This run uses the ASAP7 PDK with modified .lib files. The gates' delay, capacitance and power values were changed, so the results differ from those of the original ASAP7. The other PDK files (.lef, .gds, wire RC) are unchanged.

<file path="src/rtl/cpu_fetch_pkg.sv">
// Shared constants for the CPU fetch front end: FSM encodings, instruction
// field positions and RAM control values.
package cpu_fetch_pkg;

  typedef logic [1:0] fetch_state_t;

  localparam fetch_state_t ST_IDLE  = 2'd0;
  localparam fetch_state_t ST_ISSUE = 2'd1;
  localparam fetch_state_t ST_WAIT  = 2'd2;

  localparam int COND_MSB   = 31;
  localparam int COND_LSB   = 28;
  localparam int OPCODE_MSB = 27;
  localparam int OPCODE_LSB = 24;

  localparam logic RW_READ = 1'b1;

  // Wide enough for the largest supported RAM latency (4).
  localparam int LAT_W = 3;

endpackage

</file>
<file path="src/rtl/fetch_buffer.sv">
// Two-entry FIFO with registered head output; flush empties it and takes
// priority over push and pop in the same cycle.
module fetch_buffer #(
  parameter int WIDTH = 48
) (
  input  logic             clk,
  input  logic             rst_n,
  input  logic             push,
  input  logic [WIDTH-1:0] wdata,
  input  logic             pop,
  input  logic             flush,
  output logic [WIDTH-1:0] rdata,
  output logic [1:0]       count,
  output logic             empty,
  output logic             full
);

  logic [WIDTH-1:0] head_reg;
  logic [WIDTH-1:0] tail_reg;
  logic [1:0]       count_reg;
  logic             do_push;
  logic             do_pop;

  assign empty   = (count_reg == 2'd0);
  assign full    = (count_reg == 2'd2);
  assign count   = count_reg;
  assign rdata   = head_reg;
  assign do_pop  = pop && !empty && !flush;
  assign do_push = push && !flush && (!full || do_pop);

  always_ff @(posedge clk or negedge rst_n) begin
    if (!rst_n) begin
      head_reg  <= '0;
      tail_reg  <= '0;
      count_reg <= 2'd0;
    end else if (flush) begin
      count_reg <= 2'd0;
    end else begin
      case ({do_push, do_pop})
        2'b10: begin
          if (count_reg == 2'd0) head_reg <= wdata;
          else                   tail_reg <= wdata;
          count_reg <= count_reg + 2'd1;
        end
        2'b01: begin
          head_reg  <= tail_reg;
          count_reg <= count_reg - 2'd1;
        end
        2'b11: begin
          // Occupancy is unchanged; only the contents shift.
          if (count_reg == 2'd1) begin
            head_reg <= wdata;
          end else begin
            head_reg <= tail_reg;
            tail_reg <= wdata;
          end
        end
        default: ;
      endcase
    end
  end

endmodule

</file>
<file path="src/rtl/instr_fetch_unit.sv">
// Fetch stage: PC, single-outstanding instruction RAM request FSM, and a
// 2-entry decoder-facing buffer with redirect flush and end-address halt.
module instr_fetch_unit
  import cpu_fetch_pkg::*;
#(
  parameter int                ADDR_W   = 16,
  parameter int                DATA_W   = 32,
  parameter int                RAM_LAT  = 1,
  parameter logic [ADDR_W-1:0] RESET_PC = '0,
  parameter logic [ADDR_W-1:0] END_ADDR = 16'hFFFF
) (
  input  logic              Clk,
  input  logic              Reset,
  output logic              ram_enable,
  output logic              ram_rw,
  output logic [ADDR_W-1:0] ram_addr,
  input  logic [DATA_W-1:0] ram_rdata,
  output logic [DATA_W-1:0] instr,
  output logic [ADDR_W-1:0] instr_pc,
  output logic              instr_valid,
  input  logic              instr_ready,
  input  logic              redirect,
  input  logic [ADDR_W-1:0] redirect_pc,
  output logic [ADDR_W-1:0] pc,
  output logic              halted
);

  localparam logic [LAT_W-1:0] LAT_INIT = LAT_W'(RAM_LAT);

  fetch_state_t             state_reg;
  logic [ADDR_W-1:0]        pc_reg;
  logic [ADDR_W-1:0]        req_addr_reg;
  logic [LAT_W-1:0]         lat_reg;
  logic                     discard_reg;

  logic                     issue_go;
  logic                     wait_done;
  logic                     buf_push;
  logic [DATA_W+ADDR_W-1:0] buf_rdata;
  logic [1:0]               buf_count;
  logic                     buf_empty;
  logic                     buf_full;

  // A redirect in ISSUE suppresses the request so the old pc is never read.
  assign issue_go  = (state_reg == ST_ISSUE) && !redirect && !buf_full &&
                     (pc_reg != END_ADDR);
  assign wait_done = (state_reg == ST_WAIT) && (lat_reg == LAT_W'(1));
  assign buf_push  = wait_done && !discard_reg && !redirect;

  assign ram_enable = issue_go || (state_reg == ST_WAIT);
  assign ram_rw     = RW_READ;
  assign ram_addr   = issue_go ? pc_reg :
                      (state_reg == ST_WAIT) ? req_addr_reg : '0;

  assign pc          = pc_reg;
  assign instr       = buf_rdata[ADDR_W +: DATA_W];
  assign instr_pc    = buf_rdata[ADDR_W-1:0];
  assign instr_valid = !buf_empty;
  assign halted      = (state_reg == ST_ISSUE) && (pc_reg == END_ADDR) &&
                       (buf_count == 2'd0);

  always_ff @(posedge Clk or negedge Reset) begin
    if (!Reset) begin
      state_reg    <= ST_IDLE;
      pc_reg       <= RESET_PC;
      req_addr_reg <= '0;
      lat_reg      <= '0;
      discard_reg  <= 1'b0;
    end else begin
      case (state_reg)
        ST_IDLE: begin
          state_reg <= ST_ISSUE;
          if (redirect) pc_reg <= redirect_pc;
        end
        ST_ISSUE: begin
          if (redirect) begin
            pc_reg <= redirect_pc;
          end else if (issue_go) begin
            req_addr_reg <= pc_reg;
            pc_reg       <= pc_reg + 1'b1;
            lat_reg      <= LAT_INIT;
            state_reg    <= ST_WAIT;
          end
        end
        ST_WAIT: begin
          lat_reg <= lat_reg - LAT_W'(1);
          if (redirect) pc_reg <= redirect_pc;
          // A redirect on the completing cycle drops the word via buf_push.
          if (wait_done) begin
            discard_reg <= 1'b0;
            state_reg   <= ST_ISSUE;
          end else if (redirect) begin
            discard_reg <= 1'b1;
          end
        end
        default: state_reg <= ST_IDLE;
      endcase
    end
  end

  fetch_buffer #(
    .WIDTH(DATA_W + ADDR_W)
  ) u_buf (
    .clk  (Clk),
    .rst_n(Reset),
    .push (buf_push),
    .wdata({ram_rdata, req_addr_reg}),
    .pop  (instr_ready),
    .flush(redirect),
    .rdata(buf_rdata),
    .count(buf_count),
    .empty(buf_empty),
    .full (buf_full)
  );

endmodule

</file>
<file path="config.mk">
export PLATFORM = asap7
export DESIGN_NAME = instr_fetch_unit
export DESIGN_NICKNAME = d
export VERILOG_FILES = /design/src/rtl/cpu_fetch_pkg.sv /design/src/rtl/fetch_buffer.sv /design/src/rtl/instr_fetch_unit.sv
export SDC_FILE = /design/constraint.sdc
export NUM_CORES = 1
export LEC_CHECK = 0
export BUFFER_PORTS_ARGS = -buffer_cell BUFx4_ASAP7_75t_R
export CORE_MARGIN = 3
export CORE_UTILIZATION = 40
export CORNER = TC
export CTS_CLUSTER_DIAMETER = 15
export CTS_CLUSTER_SIZE = 14
export DETAILED_ROUTE_END_ITERATION = 8
export PLACE_DENSITY_LB_ADDON = 0.05
export SYNTH_ARGS = -nofsm -noshare
export SYNTH_HDL_FRONTEND = slang
export SYNTH_SLANG_ARGS = --single-unit
export TC_NLDM_LIB_FILES = /design/modified/asap7sc7p5t_AO_RVT_TT_nldm_211120.lib /design/modified/asap7sc7p5t_INVBUF_RVT_TT_nldm_220122.lib /design/modified/asap7sc7p5t_OA_RVT_TT_nldm_211120.lib /design/modified/asap7sc7p5t_SIMPLE_RVT_TT_nldm_211120.lib /design/modified/asap7sc7p5t_SEQ_RVT_TT_nldm_220123.lib
</file>
<file path="constraint.sdc">
# times in ps, capacitances in fF
create_clock -name Clk -period 1068 [get_ports Clk]
set_input_delay 106.8 -clock Clk [delete_from_list [all_inputs] [get_ports Clk]]
set_output_delay 106.8 -clock Clk [all_outputs]
set_load 3 [all_outputs]
</file>
<file path="asap7_excerpts/config.mk">
# From asap7/config.mk (excerpt)
# A value set with ?= is a default, which the design's own settings replace.
export DONT_USE_CELLS          = *x1p*_ASAP7* *xp*_ASAP7*
export DONT_USE_CELLS          += SDF* ICG*
export MIN_ROUTING_LAYER       ?= M2
export MIN_CLK_ROUTING_LAYER   ?= M4
export MAX_ROUTING_LAYER       ?= M7
</file>
<file path="asap7_excerpts/tech.lef">
# From asap7/lef/asap7_tech_1x_201209.lef (excerpt)
LAYER M1
  TYPE ROUTING ;
  DIRECTION VERTICAL ;
  PITCH 0.036 ;
  WIDTH 0.018 ;
END M1
LAYER M2
  TYPE ROUTING ;
  DIRECTION HORIZONTAL ;
  WIDTH 0.018 ;
  PITCH 0.045 0.036 ;
END M2
LAYER M3
  TYPE ROUTING ;
  DIRECTION VERTICAL ;
  PITCH 0.036 ;
  WIDTH 0.018 ;
END M3
LAYER M4
  TYPE ROUTING ;
  DIRECTION HORIZONTAL ;
  PITCH 0.048 ;
  WIDTH 0.024 ;
END M4
LAYER M5
  TYPE ROUTING ;
  DIRECTION VERTICAL ;
  PITCH 0.048 ;
  WIDTH 0.024 ;
END M5
LAYER M6
  TYPE ROUTING ;
  DIRECTION HORIZONTAL ;
  PITCH 0.064 ;
  WIDTH 0.032 ;
END M6
LAYER M7
  TYPE ROUTING ;
  DIRECTION VERTICAL ;
  PITCH 0.064 ;
  WIDTH 0.032 ;
  TYPE ROUTING ;
  DIRECTION VERTICAL ;
END M7
# From asap7/lef/asap7sc7p5t_28_R_1x_220121a.lef (excerpt)
SITE asap7sc7p5t
  CLASS CORE ;
  SIZE 0.054 BY 0.270 ;
END asap7sc7p5t
</file>
<file path="asap7_excerpts/setRC.tcl">
# From asap7/setRC.tcl (excerpt)
# Resistance in kohm and capacitance in fF, per um of wire. Final timing uses extracted values instead.
set_layer_rc -layer M2 -resistance 4.62311E-02 -capacitance 1.84542E-01
set_layer_rc -layer M3 -resistance 3.63251E-02 -capacitance 1.53955E-01
set_layer_rc -layer M4 -resistance 2.03083E-02 -capacitance 1.89434E-01
set_layer_rc -layer M5 -resistance 1.93005E-02 -capacitance 1.71593E-01
set_layer_rc -layer M6 -resistance 1.18619E-02 -capacitance 1.76146E-01
set_layer_rc -layer M7 -resistance 1.25311E-02 -capacitance 1.47030E-01
set_wire_rc -signal -resistance 3.23151E-02 -capacitance 1.73323E-01
set_wire_rc -clock -resistance 5.13971E-02 -capacitance 1.44549E-01
</file>
<file path="asap7_excerpts/modified/cells.lib">
/* Modified .lib (not the original ASAP7 values) */
/* An excerpt, not the whole library; the values are the modified ones that the flow read. Cells:
   for some kinds of gate, the type with the most instances after synthesis (run 1). Some cells of
   the worst setup path after synthesis (run 1) are included. Delay tables are given for some arcs
   of that path, cut to the rows and columns near its slews and loads. Of an arc's conditions, only
   those that set its delay on the path are kept. Further tables are examples, with their first few
   index points only. Units and nominal conditions, the same in each file, are given once. Other
   cells, attributes and tables are omitted. */
/* /design/modified/asap7sc7p5t_AO_RVT_TT_nldm_211120.lib (modified) */
library (asap7sc7p5t_AO_RVT_TT_nldm_211120) {
  delay_model : table_lookup;
  capacitive_load_unit (1,ff);
  leakage_power_unit : "1pW";
  time_unit : "1ps";
  voltage_unit : "1V";
  input_threshold_pct_fall : 50;
  input_threshold_pct_rise : 50;
  nom_voltage : 0.7;
  output_threshold_pct_fall : 50;
  output_threshold_pct_rise : 50;
  slew_lower_threshold_pct_fall : 10;
  slew_lower_threshold_pct_rise : 10;
  slew_upper_threshold_pct_fall : 90;
  slew_upper_threshold_pct_rise : 90;
  lu_table_template (delay_template_7x7_x1) {
    variable_1 : input_net_transition;
    variable_2 : total_output_net_capacitance;
  }
  cell (AO21x1_ASAP7_75t_R) {
    area : 0.08748;
    leakage_power () {
      value : 152.88;
    }
    pin (Y) {
      direction : output;
      function : "(A1 * A2) + (B)";
      max_capacitance : 46.08;
      timing () {
        related_pin : "A1";
        timing_sense : positive_unate;
        timing_type : combinational;
        cell_rise (delay_template_7x7_x1) {
          index_1 ("5, 10");
          index_2 ("0.72, 1.44");
          values ( \
            "21.5405, 25.7683", \
            "22.9718, 27.1976" \
          );
        }
      }
    }
    pin (A1) {
      direction : input;
      capacitance : 0.517103;
    }
    pin (A2) {
      direction : input;
      capacitance : 0.530119;
    }
    pin (B) {
      direction : input;
      capacitance : 0.530785;
    }
  }
}
/* /design/modified/asap7sc7p5t_INVBUF_RVT_TT_nldm_220122.lib (modified) */
library (asap7sc7p5t_INVBUF_RVT_TT_nldm_211120) {
  lu_table_template (delay_template_7x7_x1) {
    variable_1 : input_net_transition;
    variable_2 : total_output_net_capacitance;
  }
  cell (BUFx2_ASAP7_75t_R) {
    area : 0.0729;
    leakage_power () {
      value : 140.519;
    }
    pin (Y) {
      direction : output;
      function : "A";
      max_capacitance : 92.16;
    }
    pin (A) {
      direction : input;
      capacitance : 0.518251;
    }
  }
  cell (BUFx6f_ASAP7_75t_R) {
    area : 0.1458;
    pin (Y) {
      direction : output;
      function : "A";
      max_capacitance : 184.32;
      timing () {
        related_pin : "A";
        timing_sense : positive_unate;
        timing_type : combinational;
        cell_fall (delay_template_7x7_x1) {
          index_1 ("5, 10, 20, 40, 80");
          index_2 ("5.76, 11.52");
          values ( \
            "15.5697, 18.8031", \
            "17.1451, 20.3851", \
            "20.1919, 23.4322", \
            "25.458, 28.8109", \
            "32.7774, 36.2702" \
          );
        }
      }
    }
    pin (A) {
      direction : input;
      capacitance : 1.16678;
    }
  }
  cell (INVx1_ASAP7_75t_R) {
    area : 0.04374;
    leakage_power () {
      value : 99.2481;
    }
    pin (Y) {
      direction : output;
      function : "!A";
      max_capacitance : 46.08;
      timing () {
        related_pin : "A";
        timing_sense : negative_unate;
        timing_type : combinational;
        cell_rise (delay_template_7x7_x1) {
          index_1 ("5, 10");
          index_2 ("0.72, 1.44, 2.88");
          values ( \
            "7.18344, 10.2349, 16.1985", \
            "9.04733, 12.0805, 18.0054" \
          );
        }
      }
    }
    pin (A) {
      direction : input;
      capacitance : 0.576533;
    }
  }
}
/* /design/modified/asap7sc7p5t_OA_RVT_TT_nldm_211120.lib (modified) */
library (asap7sc7p5t_OA_RVT_TT_nldm_211120) {
  lu_table_template (delay_template_7x7_x1) {
    variable_1 : input_net_transition;
    variable_2 : total_output_net_capacitance;
  }
  power_lut_template (power_template_7x7_x1) {
    variable_1 : input_transition_time;
    variable_2 : total_output_net_capacitance;
  }
  cell (OAI21x1_ASAP7_75t_R) {
    area : 0.11664;
    leakage_power () {
      value : 194.718;
    }
    pin (Y) {
      direction : output;
      function : "(!A1 * !A2) + (!B)";
      max_capacitance : 46.08;
      internal_power () {
        related_pin : "B";
        when : "(!A1 * A2)";
        rise_power (power_template_7x7_x1) {
          index_1 ("5, 10");
          index_2 ("0.72, 1.44");
          values ( \
            "0.374018, 0.378035", \
            "0.363123, 0.370399" \
          );
        }
      }
    }
    pin (A1) {
      direction : input;
      capacitance : 1.49062;
    }
    pin (A2) {
      direction : input;
      capacitance : 1.27635;
    }
    pin (B) {
      direction : input;
      capacitance : 1.67592;
    }
  }
  cell (OAI22x1_ASAP7_75t_R) {
    area : 0.1458;
    pin (Y) {
      direction : output;
      function : "(!A1 * !A2) + (!B1 * !B2)";
      max_capacitance : 46.08;
      timing () {
        related_pin : "B1";
        timing_sense : negative_unate;
        timing_type : combinational;
        when : "(A1 * !A2 * !B2)";
        cell_fall (delay_template_7x7_x1) {
          index_1 ("20, 40, 80");
          index_2 ("1.44, 2.88, 5.76");
          values ( \
            "20.0469, 25.5703, 36.3545", \
            "24.9116, 31.1975, 42.72", \
            "32.0188, 39.7444, 53.2408" \
          );
        }
      }
    }
    pin (A1) {
      direction : input;
      capacitance : 1.43416;
    }
    pin (A2) {
      direction : input;
      capacitance : 1.61899;
    }
    pin (B1) {
      direction : input;
      capacitance : 1.31152;
    }
    pin (B2) {
      direction : input;
      capacitance : 1.5032;
    }
  }
}
/* /design/modified/asap7sc7p5t_SIMPLE_RVT_TT_nldm_211120.lib (modified) */
library (asap7sc7p5t_SIMPLE_RVT_TT_nldm_211120) {
  lu_table_template (delay_template_7x7_x1) {
    variable_1 : input_net_transition;
    variable_2 : total_output_net_capacitance;
  }
  power_lut_template (power_template_7x7_x1) {
    variable_1 : input_transition_time;
    variable_2 : total_output_net_capacitance;
  }
  cell (AND3x1_ASAP7_75t_R) {
    area : 0.08748;
    leakage_power () {
      value : 125.95;
    }
    pin (Y) {
      direction : output;
      function : "(A * B * C)";
      max_capacitance : 46.08;
      timing () {
        related_pin : "A";
        timing_sense : positive_unate;
        timing_type : combinational;
        cell_rise (delay_template_7x7_x1) {
          index_1 ("5, 10");
          index_2 ("0.72, 1.44, 2.88");
          values ( \
            "15.3322, 17.9799, 22.5079", \
            "16.2393, 18.9201, 23.3961" \
          );
        }
      }
    }
    pin (A) {
      direction : input;
      capacitance : 0.636935;
    }
    pin (B) {
      direction : input;
      capacitance : 0.597256;
    }
    pin (C) {
      direction : input;
      capacitance : 0.596473;
    }
  }
  cell (NAND2x1_ASAP7_75t_R) {
    area : 0.08748;
    leakage_power () {
      value : 185.208;
    }
    pin (Y) {
      direction : output;
      function : "(!A) + (!B)";
      max_capacitance : 46.08;
      timing () {
        related_pin : "A";
        timing_sense : negative_unate;
        timing_type : combinational;
        cell_rise (delay_template_7x7_x1) {
          index_1 ("20, 40");
          index_2 ("2.88, 5.76");
          values ( \
            "22.3752, 32.8124", \
            "29.2521, 39.7867" \
          );
        }
      }
      internal_power () {
        related_pin : "B";
        rise_power (power_template_7x7_x1) {
          index_1 ("5, 10");
          index_2 ("0.72, 1.44, 2.88");
          values ( \
            "0.188078, 0.19556, 0.201619", \
            "0.180679, 0.186541, 0.193321" \
          );
        }
      }
    }
    pin (A) {
      direction : input;
      capacitance : 1.0793;
    }
    pin (B) {
      direction : input;
      capacitance : 1.07946;
    }
  }
  cell (NOR2x1_ASAP7_75t_R) {
    area : 0.08748;
    leakage_power () {
      value : 144.431;
    }
    pin (Y) {
      direction : output;
      function : "(!A * !B)";
      max_capacitance : 46.08;
      timing () {
        related_pin : "A";
        timing_sense : negative_unate;
        timing_type : combinational;
        cell_rise (delay_template_7x7_x1) {
          index_1 ("5, 10, 20");
          index_2 ("0.72, 1.44");
          values ( \
            "7.31197, 9.52236", \
            "8.49657, 10.7244", \
            "10.3774, 12.8564" \
          );
        }
      }
    }
    pin (A) {
      direction : input;
      capacitance : 1.42193;
    }
    pin (B) {
      direction : input;
      capacitance : 1.4444;
    }
  }
  cell (OR3x1_ASAP7_75t_R) {
    area : 0.08748;
    leakage_power () {
      value : 125.459;
    }
    pin (Y) {
      direction : output;
      function : "(A) + (B) + (C)";
      max_capacitance : 46.08;
      timing () {
        related_pin : "C";
        timing_sense : positive_unate;
        timing_type : combinational;
        cell_fall (delay_template_7x7_x1) {
          index_1 ("5, 10, 20");
          index_2 ("0.72, 1.44, 2.88");
          values ( \
            "34.9507, 39.4196, 46.8466", \
            "36.3425, 40.8385, 48.2763", \
            "38.9531, 43.4429, 50.8499" \
          );
        }
      }
    }
    pin (A) {
      direction : input;
      capacitance : 0.597424;
    }
    pin (B) {
      direction : input;
      capacitance : 0.558593;
    }
    pin (C) {
      direction : input;
      capacitance : 0.558881;
    }
  }
  cell (OR5x1_ASAP7_75t_R) {
    area : 0.11664;
    pin (Y) {
      direction : output;
      function : "(A) + (B) + (C) + (D) + (E)";
      max_capacitance : 46.08;
      timing () {
        related_pin : "E";
        timing_sense : positive_unate;
        timing_type : combinational;
        cell_fall (delay_template_7x7_x1) {
          index_1 ("5, 10, 20");
          index_2 ("1.44, 2.88");
          values ( \
            "62.4822, 71.5373", \
            "63.8137, 72.9211", \
            "66.1761, 75.276" \
          );
        }
      }
    }
    pin (A) {
      direction : input;
      capacitance : 0.521828;
    }
    pin (B) {
      direction : input;
      capacitance : 0.474364;
    }
    pin (C) {
      direction : input;
      capacitance : 0.472686;
    }
    pin (D) {
      direction : input;
      capacitance : 0.473322;
    }
    pin (E) {
      direction : input;
      capacitance : 0.511003;
    }
  }
  cell (TIEHIx1_ASAP7_75t_R) {
    area : 0.04374;
    leakage_power () {
      value : 0.920675;
    }
    pin (H) {
      direction : output;
      function : "1";
    }
  }
  cell (XNOR2x2_ASAP7_75t_R) {
    area : 0.16038;
    leakage_power () {
      value : 473.074;
    }
    pin (Y) {
      direction : output;
      function : "(A * B) + (!A * !B)";
      max_capacitance : 92.16;
      timing () {
        related_pin : "A";
        timing_sense : positive_unate;
        timing_type : combinational;
        when : "B";
        cell_rise (delay_template_7x7_x1) {
          index_1 ("5, 10, 20");
          index_2 ("1.44, 2.88, 5.76");
          values ( \
            "16.5346, 19.3251, 24.1172", \
            "17.4064, 20.1965, 24.9896", \
            "19.1039, 21.8848, 26.66" \
          );
        }
      }
    }
    pin (A) {
      direction : input;
      capacitance : 1.27418;
    }
    pin (B) {
      direction : input;
      capacitance : 1.23186;
    }
  }
}
/* /design/modified/asap7sc7p5t_SEQ_RVT_TT_nldm_220123.lib (modified) */
library (asap7sc7p5t_SEQ_RVT_TT_nldm_220123) {
  lu_table_template (delay_template_7x7) {
    variable_1 : input_net_transition;
    variable_2 : total_output_net_capacitance;
  }
  power_lut_template (passive_power_template_7x1) {
    variable_1 : input_transition_time;
  }
  cell (DFFASRHQNx1_ASAP7_75t_R) {
    area : 0.37908;
    leakage_power () {
      value : 398.206;
    }
    pin (QN) {
      direction : output;
      function : "IQN";
      max_capacitance : 46.08;
      timing () {
        related_pin : "CLK";
        timing_sense : non_unate;
        timing_type : rising_edge;
        cell_fall (delay_template_7x7) {
          index_1 ("5, 10");
          index_2 ("0.72, 1.44");
          values ( \
            "42.3762, 47.0877", \
            "43.7625, 48.4849" \
          );
        }
      }
    }
    pin (CLK) {
      direction : input;
      capacitance : 0.59714;
      internal_power () {
        when : "(!D * !RESETN * !SETN * !QN)";
        rise_power (passive_power_template_7x1) {
          index_1 ("5, 10, 20");
          values ( \
            "0.307066, 0.303724, 0.298112" \
          );
        }
      }
    }
    pin (D) {
      direction : input;
      capacitance : 0.724566;
    }
    pin (RESETN) {
      direction : input;
      capacitance : 0.954329;
    }
    pin (SETN) {
      direction : input;
      capacitance : 1.39249;
    }
    ff (IQN,IQNN) {
      clear : "!SETN";
      clocked_on : "CLK";
      next_state : "!D";
      preset : "!RESETN";
    }
  }
}
</file>
(results with the modified .lib)
Cells and area after synthesis (run 1), for the excerpt's cell types:

Instances and area
* DFFASRHQNx1: count 136, total area 51.555 sq um
* INVx1: count 82, total area 3.587 sq um
* NAND2x1: count 75, total area 6.561 sq um
* BUFx2: count 65, total area 4.738 sq um
* OAI21x1: count 59, total area 6.882 sq um
* AO21x1: count 46, total area 4.024 sq um
* AND3x1: count 31, total area 2.712 sq um
* OAI22x1: count 23, total area 3.353 sq um
* OR3x1: count 12, total area 1.050 sq um
* NOR2x1: count 7, total area 0.612 sq um
* XNOR2x2: count 3, total area 0.481 sq um
* BUFx6f: count 3, total area 0.437 sq um
* OR5x1: count 2, total area 0.233 sq um
* TIEHIx1: count 1, total area 0.044 sq um
* types not in the excerpt (16): count 185, total area 21.870 sq um
* total: count 730, total area 108.140 sq um

Slew, load and delay along the worst setup path after synthesis (run 1):

Ideal clock, no wire load.

* path kind: register to output
* clock arrival at the launching flip-flop: 0.0 ps

Arcs
* DFFASRHQNx1: arc CLK -> QN, edge in and out rise -> fall, slew at the input 0.0 ps, load capacitance 1.17 fF, arc delay 43.9 ps
* BUFx6f: arc A -> Y, edge in and out fall -> fall, slew at the input 20.5 ps, load capacitance 7.35 fF, arc delay 21.2 ps
* OR5x1: arc E -> Y, edge in and out fall -> fall, slew at the input 11.3 ps, load capacitance 2.55 fF, arc delay 71.2 ps
* OR3x1: arc B -> Y, edge in and out fall -> fall, slew at the input 36.6 ps, load capacitance 1.17 fF, arc delay 46.2 ps
* BUFx6f: arc A -> Y, edge in and out fall -> fall, slew at the input 19.3 ps, load capacitance 10.54 fF, arc delay 22.7 ps
* OR3x1: arc C -> Y, edge in and out fall -> fall, slew at the input 14.4 ps, load capacitance 1.56 fF, arc delay 42.6 ps
* NAND2x1: arc A -> Y, edge in and out fall -> rise, slew at the input 22.5 ps, load capacitance 4.94 fF, arc delay 30.7 ps
* BUFx2: arc A -> Y, edge in and out rise -> rise, slew at the input 46.3 ps, load capacitance 13.09 fF, arc delay 45.6 ps
* OAI22x1: arc B1 -> Y, edge in and out rise -> fall, slew at the input 52.4 ps, load capacitance 3.00 fF, arc delay 34.4 ps

* arrival time: 358.3 ps
* required time: 961.2 ps
* setup slack: 602.9 ps

(results with the modified .lib)
==> impl_metrics.csv, run 1 <==
group,metric,value,unit
status,status,"completed",
power,power_frac_seq,39.4,%
synth,yosys.area.top_type,"DFFASRHQNx1",
synth,avgSynthCellArea,0.148,um2
synth,synth_comb_area_leader,"compound AO/OA/AOI/OAI gates",
worst_setup_path,critical_path.startpoint_type,"flop",
route,first_pass_iters,4,
sta,slew_violations,0,
floorplan,pin_count,136,
cells_and_area,final_core_util,50.2,%
place,place_hpwl,1950,um
synth,synth_seq_area_share,47.7,%
route,post_drt_wl_per_cell,2.45,um
power,switching_power,0.342,mW
synth,synth_warnings,1,
synth,async_reset_ff_share,100,%
cts,cts_resized,0,
route,wl_m2,995,um
sta,skew,5.65,ps
route,wl_m3,1270,um
worst_setup_path,reg2reg_slack,454,ps
cells_and_area,nets,1009,
floorplan,die_h,22.4,um
cts,cts_tree,"built",
synth,synth_common_cells,"136 x DFFASRHQNx1, 82 x INVx1, 75 x NAND2x1",
sta,hold_viol,0,
sta,relSlewSlack,18.2,%
worst_setup_path,arrival,721,ps
sta,finalSetupViolations,0,
cts,cts_setup_buffers,0,
worst_setup_path,crit_required,961,ps
sta,tightest_slew,262,ps
cts,cts_buffers,17,
cts,clockBufferDepth,2,
route,avgViaCountPerCell,7.17,
cts,cts-hold-fix-buffers,0,
synth,synth_compound_area_share,29.6,%
cells_and_area,multi_input_area,47.4,um2
route,routed_wl,2670,um
cells_and_area,final_layout_size_suffix_gt1_share,28.8,%
worst_setup_path,crit_type,"reg -> out",
place,place_congestion,0.534,
cts,cts_sinks,136,
route,ant_nets,0,
floorplan,initial_core_util,40.7,%
global_route,grt_pass1_wl,4100,um
cts,clk_latency,72,ps
synth,syn_inst,730,
floorplan,die_area,504,um2
power,p_int,0.505,mW
synth,yosysTopAreaCellShare,47.7,%
power,vdd_drop_max,2000,uV
power,total_power,0.847,mW
power,clock_power_share,19.0,%
global_route,grt_usage,6.29,%
route,drt_iter0_drc,196,
power,sw_frac_of_total,40.3,%
sta,layout_worst_path_cycle_share,77.5,%
floorplan,core-area,266,um2
floorplan,core.rowCount,60,
cts,root_buffer,"BUFx4",
worst_setup_path,cp_max_fo,23,
route,vias,7818,
synth,ys_types,30,
sta,fmax,1.21,GHz
cells_and_area,ff_latch_area,51.6,um2
place,portBuffers,134,
sta,fin_tns_setup,0,ps
synth,synth_most_common_cell,"DFFASRHQNx1",
power,p_leak,135,nW
synth,synth_seq_cells,136,
synth,synth_ff_type,"DFFASRHQNx1",
cts,htreeDepth,4,
synth,synth.cell_area,108,um2
route,drc,0,
global_route,grt-ovfl-total,0,
route,wl_m4,284,um
floorplan,die_w,22.4,um
synth,synthSimpleGateAreaFrac,13.8,%
worst_hold_path,hp-class,"reg -> reg",
cells_and_area,fill_cells,1369,
worst_setup_path,end_kind,"primary output",
run,maxCapViolCount,0,
global_route,first_global_vias,7203,
sta,rsz0062_at_grt,"false",
synth,synth_fa_ha_area_share,0,%
cts,cts.clk_slew.worst_paths,17,ps
sta,finalCriticalPeriod,827,ps
cells_and_area,area_delta_synth_final,23.4,%
synth,synth_xor_area_share,0.445,%
synth,synth_area_leaders,"DFFASRHQNx1 48%, OAI21x1 6.4%, NAND2x1 6.1%, OA211x2 5.9%, AOI22x1 4.6%",
cells_and_area,diodes,0,
global_route,grt_max_degree,87,
power,share_comb_of_total_power,41.6,%
power,power.density,6340,mW/mm2
[cell families (layout without fill, tap and decap cells)]
kind of cell,count (synthesis),in the layout
XOR/XNOR,3,3
flip-flops,136,136
AO/OA/AOI/OAI,270,270
AND/OR/NAND/NOR,166,166
other,1,137
buffers and inverters,154,258
[placed cells by master, fill, tap and decap left out, types with 2 or more instances in the layout]
cell          Yosys  layout
TIEHIx1           1     137
DFFASRHQNx1     136     136
BUFx4             0     135
INVx1            82      81
NAND2x1          75      75
OAI21x1          59      59
OA211x2          55      55
AO21x1           46      46
AOI21x1          36      36
AOI22x1          34      34
AND3x1           31      31
AND2x2           24      24
OAI22x1          23      23
BUFx10            0      16
OR3x1            12      12
BUFx3             3      11
OA21x2            9       9
NOR2x1            7       7
OA22x2            6       6
OR4x1             5       5
OR2x2             3       3
XNOR2x2           3       3
AND4x1            3       3
INVx6             0       3
INVx3             0       3
OR5x1             2       2
AND5x1            2       2
CKINVDCx8         0       2
CKINVDCx5p33      0       2
BUFx24            0       2
CKINVDCx6p67      0       2
[critical path, stage by stage, from the launching register on]
cell	delay, ps
DFFASRHQNx1	78
OR5x1	84
OR3x1	95
OR3x1	116
NAND2x1	146
BUFx3	57
OAI22x1	23
BUFx4	39
[metrics by stage]
stage | hold WS (ps) | instance area [um2] | instances | setup WS, ps
after global routing | 51.1 | 133 | 1090 | 216
after global placement | 50.7 | 127 | 1057 | 333
after CTS | 50.8 | 133 | 1089 | 240
final | 50.5 | 133 | 1090 | 241
after detailed placement | 51.1 | 127 | 1057 | 321
after floorplan | 49.2 | 114 | 866 | 603
[metal layers]
layer | up-vias | GRT usage (%) | share of wire (%)
M1 | 2825 | - | -
M2 | 4482 | 13.6 | 37
M3 | 424 | 12.1 | 47
M4 | 85 | 3.10 | 11
M5 | 2 | 2.06 | 4.6
M6 | 0 | 0 | 0.15
M7 | - | 0 | 0
[final cells by class]
cell class | instances | share of cell area (%)
Sequential cell | 136 | 38.6
Timing Repair Buffer | 144 | 11.2
Clock buffer | 20 | 2.98
Tap cell | 120 | 2.62
Clock inverter | 12 | 1.91
Inverter | 82 | 2.70
Tie cell | 137 | 4.49
Multi-Input combinational cell | 439 | 35.5
[worst paths after layout]
kind                                 startpoint               end  cells after the start
worst max-delay path                      pc[4]       ram_addr[8]                      7
worst min-delay path            u_buf.rdata[30]   u_buf.rdata[30]                      1
worst max register to register            pc[4]  req_addr_reg[14]                      6
worst min register to register  u_buf.rdata[30]   u_buf.rdata[30]                      1
max in group asynchronous                 Reset            pc[10]                      2
min in group asynchronous                 Reset   u_buf.rdata[27]                      1
[power groups by stage]
stage          sequential [mW]  combinational (mW)  clock [mW]
6_report                 0.333               0.352       0.161
5_1_grt                  0.338               0.371       0.168
4_1_cts                  0.334               0.357       0.163
3_5_place_dp             0.338               0.356           0
3_3_place_gp             0.337               0.355           0
2_1_floorplan            0.311               0.272           0
(Power assumes the default switching activity.)
==> run 2: changes to the inputs <==
- clock period: 1068 -> 800 ps (I/O delays scaled with it)
(results with the modified .lib)
==> impl_metrics.csv, run 2 (synthesized netlist as in run 1, its figures left out) <==
group,metric,value,unit
route,wl_m4,291,um
cts,htreeDepth,4,
sta,slew_violations,0,
cts,clockBufferDepth,2,
global_route,grt-ovfl-total,0,
worst_setup_path,reg2reg_depth,5,
status,status,"completed",
route,post_drt_wl_per_cell,2.47,um
worst_setup_path,crit_required,720,ps
route,wl_m3,1250,um
route,first_pass_iters,4,
power,vdd_drop_max,2800,uV
sta,layout_worst_path_cycle_share,88.5,%
cts,cts_resized,0,
route,wl_m2,1020,um
sta,tightest_slew,310,ps
worst_setup_path,end_kind,"primary output",
run,maxCapViolCount,0,
floorplan,core.rowCount,60,
floorplan,initial_core_util,40.7,%
cells_and_area,area_delta_synth_final,23.9,%
place,place_hpwl,1970,um
cells_and_area,nets,1010,
cells_and_area,final_common_cell,"TIEHIx1",
sta,finalCriticalPeriod,708,ps
cts,cts_setup_buffers,0,
cts,cts_tree,"built",
global_route,first_global_vias,7050,
floorplan,die_h,22.4,um
sta,hold_viol,0,
sta,fin_tns_setup,0,ps
place,place_congestion,0.535,
worst_setup_path,cp_max_fo,33,
place,placed_cell_area,127,um2
floorplan,pin_count,136,
power,power.density,8460,mW/mm2
cts,cts_buffers,17,
global_route,grt_usage,6.29,%
cts,cts.clk_slew.worst_paths,18,ps
cells_and_area,mostFrequentLayoutCells,"137 x TIEHIx1, 136 x DFFASRHQNx1, 135 x BUFx4",
cells_and_area,diodes,0,
floorplan,core-area,266,um2
route,avgViaCountPerCell,7.04,
cells_and_area,fin_area,134,um2
sta,relSlewSlack,3.20,%
place,portBuffers,134,
worst_setup_path,crit_type,"reg -> out",
worst_setup_path,r2r_end,"pc[7]",
worst_setup_path,arrival,628,ps
route,routed_wl,2690,um
floorplan,die_area,504,um2
worst_setup_path,reg2reg_slack,252,ps
cells_and_area,fill_cells,1395,
cts,clk_latency,72,ps
global_route,grt_pass1_wl,4100,um
cts,cts-hold-fix-buffers,0,
cts,root_buffer,"BUFx4",
sta,finalSetupViolations,0,
sta,fmax,1.41,GHz
floorplan,die_w,22.4,um
sta,rsz0062_at_grt,"false",
cts,cts_sinks,136,
route,highest_layer,"M5",
cells_and_area,final_layout_size_suffix_gt1_share,28.8,%
global_route,grt_max_degree,85,
power,p_leak,135,nW
worst_hold_path,hp-class,"in -> async",
route,drt_iter0_drc,205,
route,vias,7684,
route,drc,0,
worst_setup_path,critical_path.startpoint_type,"flop",
route,ant_nets,0,
sta,skew,6.53,ps
worst_setup_path,reg2reg_from,"pc[4]",
==> run 2: cell count changes in the layout (fill, tap and decap cells not counted), sizes merged <==
cell     change
INV          -2
CKINVDC      +3
==> run 2: worst max path at each step <==
stage               slack (ps)  start            to
floorplan                  362  pc[4]  ram_addr[10]
global placement           182  pc[4]   ram_addr[6]
detailed placement         177  pc[4]   ram_addr[6]
CTS                         97  pc[4]   ram_addr[6]
global route                69  pc[4]   ram_addr[8]
finish                      92  pc[4]   ram_addr[8]
==> run 2: per-layer routing <==
| metal | track usage [%] | vias up |
|---|---|---|
| M7 | 0 | - |
| M6 | 0 | 0 |
| M5 | 2.04 | 0 |
| M4 | 3.27 | 82 |
| M3 | 11.8 | 383 |
| M2 | 13.8 | 4392 |
| M1 | - | 2827 |
==> run 2: through the flow <==
| stage | hold slack (ps) | power [mW] | worst slack (ps) | cells | utilization (%) |
|---|---|---|---|---|---|
| after global placement | 50.7 | 0.923 | 182 | 1059 | 47.7 |
| after floorplan | 49.2 | 0.779 | 362 | 866 | - |
| after CTS | 39.4 | 1.15 | 97.1 | 1091 | 50.4 |
| after detailed placement | 51.1 | 0.927 | 177 | 1059 | 47.7 |
| after global routing | 36.0 | 1.18 | 68.7 | 1091 | 50.4 |
| final | 36.0 | 1.13 | 91.9 | 1091 | 50.4 |
==> run 2: final cells by class <==
| type | count | area [um2] | share of cell area, % |
|---|---|---|---|
| multi-input combinational | 439 | 47.4 | 35.4 |
| inverter | 82 | 3.60 | 2.69 |
| tap | 120 | 3.50 | 2.61 |
| sequential | 136 | 51.6 | 38.5 |
| clock inverter | 13 | 3.47 | 2.59 |
| timing repair buffer | 145 | 14.7 | 11.0 |
| tie | 137 | 5.99 | 4.47 |
| clock buffer | 19 | 3.78 | 2.82 |
==> run 2: where the power goes <==
group / leakage [nW] / switching, mW / internal [mW]
logic: 89.0 / 0.260 / 0.208
clock network: 10.2 / 0.110 / 0.109
registers: 36.1 / 0.0906 / 0.355
==> run 2: worst max-delay path: stages (launching register included) <==
cell and delay (ps):
DFFASRHQNx1 77, OR5x1 85, OR3x1 94, OR3x1 116, NAND2x1 33, BUFx3 59, OAI22x1 33, BUFx4 39
==> run 3: changes to the inputs <==
- CELL_PAD_IN_SITES_DETAIL_PLACEMENT: default -> 1
- CELL_PAD_IN_SITES_GLOBAL_PLACEMENT: default -> 1
(results with the modified .lib)
==> impl_metrics.csv, run 3 (synthesized netlist as in run 1, its figures left out) <==
group,metric,value,unit
status,status,"completed",
cells_and_area,final_core_util,49.9,%
power,p_leak,134,nW
cts,cts_resized,0,
floorplan,die_h,22.4,um
place,placed_cells,1059,
worst_setup_path,crit_chain,"OR5x1 -> OR3x1 -> OR3x1 -> NAND2x1 -> BUFx3 -> OAI22x1 -> BUFx4",
sta,hold_viol,0,
worst_setup_path,cp_max_fo,33,
worst_setup_path,crit_top_cell,"OR3x1",
worst_hold_path,whs_path_depth,3,
route,vias,7785,
worst_hold_path,hold_start,"ram_rdata[4]",
floorplan,die_area,504,um2
sta,rsz0062_at_grt,"false",
cts,cts_setup_buffers,0,
worst_setup_path,reg2reg_depth,5,
sta,fin_tns_setup,0,ps
cts,cts.clk_slew.worst_paths,17,ps
cts,clockBufferDepth,2,
floorplan,core.rowCount,60,
route,highest_layer,"M5",
global_route,grt_max_degree,78,
floorplan,pin_count,136,
sta,whs,39.5,ps
run,maxCapViolCount,0,
cells_and_area,multi_input_area,47.4,um2
cells_and_area,diodes,0,
worst_setup_path,r2r_end,"pc[7]",
cts,cts_sinks,136,
cts,root_buffer,"BUFx4",
worst_setup_path,crit_required,720,ps
cells_and_area,final_cells,1090,
power,power.density,8550,mW/mm2
route,post_drt_wl_per_cell,2.58,um
worst_setup_path,crit_start,"pc[4]",
cts,clk_latency,75,ps
global_route,grt_usage,6.64,%
cells_and_area,nets,1010,
sta,slew_violations,0,
worst_setup_path,critical_path.startpoint_type,"flop",
route,drc,0,
worst_hold_path,hp-class,"in -> reg",
sta,skew,9.72,ps
route,routed_wl,2810,um
global_route,first_global_vias,7424,
route,wl_m2,1060,um
cells_and_area,mostFrequentLayoutCells,"137 x TIEHIx1, 136 x DFFASRHQNx1, 135 x BUFx4",
cells_and_area,ff_latch_area,51.6,um2
sta,fmax,1.58,GHz
worst_setup_path,arrival,554,ps
floorplan,core-area,266,um2
floorplan,initial_core_util,40.7,%
cts,htreeDepth,4,
route,avgViaCountPerCell,7.14,
worst_setup_path,reg2reg_from,"pc[4]",
cells_and_area,final_layout_size_suffix_gt1_share,28.8,%
cells_and_area,fill_cells,1740,
place,portBuffers,134,
cells_and_area,final_common_cell,"TIEHIx1",
sta,tightest_slew,264,ps
global_route,grt-ovfl-total,0,
worst_setup_path,worst-path-buf-inv,2,
power,vdd_drop_max,3010,uV
place,place_congestion,0.533,
global_route,grt_pass1_wl,4310,um
cts,cts-hold-fix-buffers,0,
worst_setup_path,reg2reg_slack,253,ps
route,wl_m3,1350,um
worst_setup_path,critPathTopFamily,"simple AND/OR/NAND/NOR gates",
worst_hold_path,holdPathEnd,"u_buf.tail_reg[20]",
sta,layout_worst_path_cycle_share,79.3,%
floorplan,die_w,22.4,um
sta,finalSetupViolations,0,
sta,relSlewSlack,17.6,%
cts,cts_tree,"built",
power,total_power,1.13,mW
place,place_hpwl,2070,um
route,drt_iter0_drc,197,
worst_setup_path,end_kind,"primary output",
cells_and_area,area_delta_synth_final,22.8,%
worst_setup_path,slowest_stage,"OR3x1",
worst_setup_path,cpPeakStageDelay,95,ps
route,first_pass_iters,4,
worst_setup_path,crit_type,"reg -> out",
route,wl_m4,285,um
route,ant_nets,0,
sta,finalCriticalPeriod,634,ps
cts,cts_buffers,17,
==> run 3: how the worst max path moves through the flow <==
stage	slack [ps]	depth (start not counted)	to
detailed placement	250	7	ram_addr[6]
floorplan	362	8	ram_addr[10]
global placement	256	7	ram_addr[6]
finish	166	7	ram_addr[9]
CTS	171	7	ram_addr[6]
global route	148	7	ram_addr[10]
==> run 3: area by class of cell <==
type / instances / area share, %
multi-input combinational: 439 / 35.7
tap: 120 / 2.64
tie: 137 / 4.51
clock buffer: 21 / 3.33
clock inverter: 10 / 1.23
inverter: 82 / 2.71
sequential: 136 / 38.8
timing repair buffer: 145 / 11.1
==> run 3: tightest hold or removal path: cells and delay by family <==
family          cells  cell delay (ps)
simple gates        1               13
compound gates      1               12
buf+inv             1               20
==> run 3: where the power goes <==
group | switching (mW) | internal (mW) | leakage, nW
combinational | 0.263 | 0.207 | 89.0
clock | 0.0995 | 0.119 | 9.25
sequential | 0.0906 | 0.356 | 36.1
total | 0.453 | 0.682 | 134
==> run 3: metrics by stage <==
step                setup WS [ps]  area, um2
floorplan                     362        114
global placement              256        127
detailed placement            250        127
CTS                           171        133
global route                  148        133
finish                        166        133
==> run 3: layer usage <==
layer,track usage [%],up-vias
M2,14.3,4499
M5,2.08,0
M7,0,-
M3,12.9,373
M6,0,0
M1,-,2826
M4,3.17,87
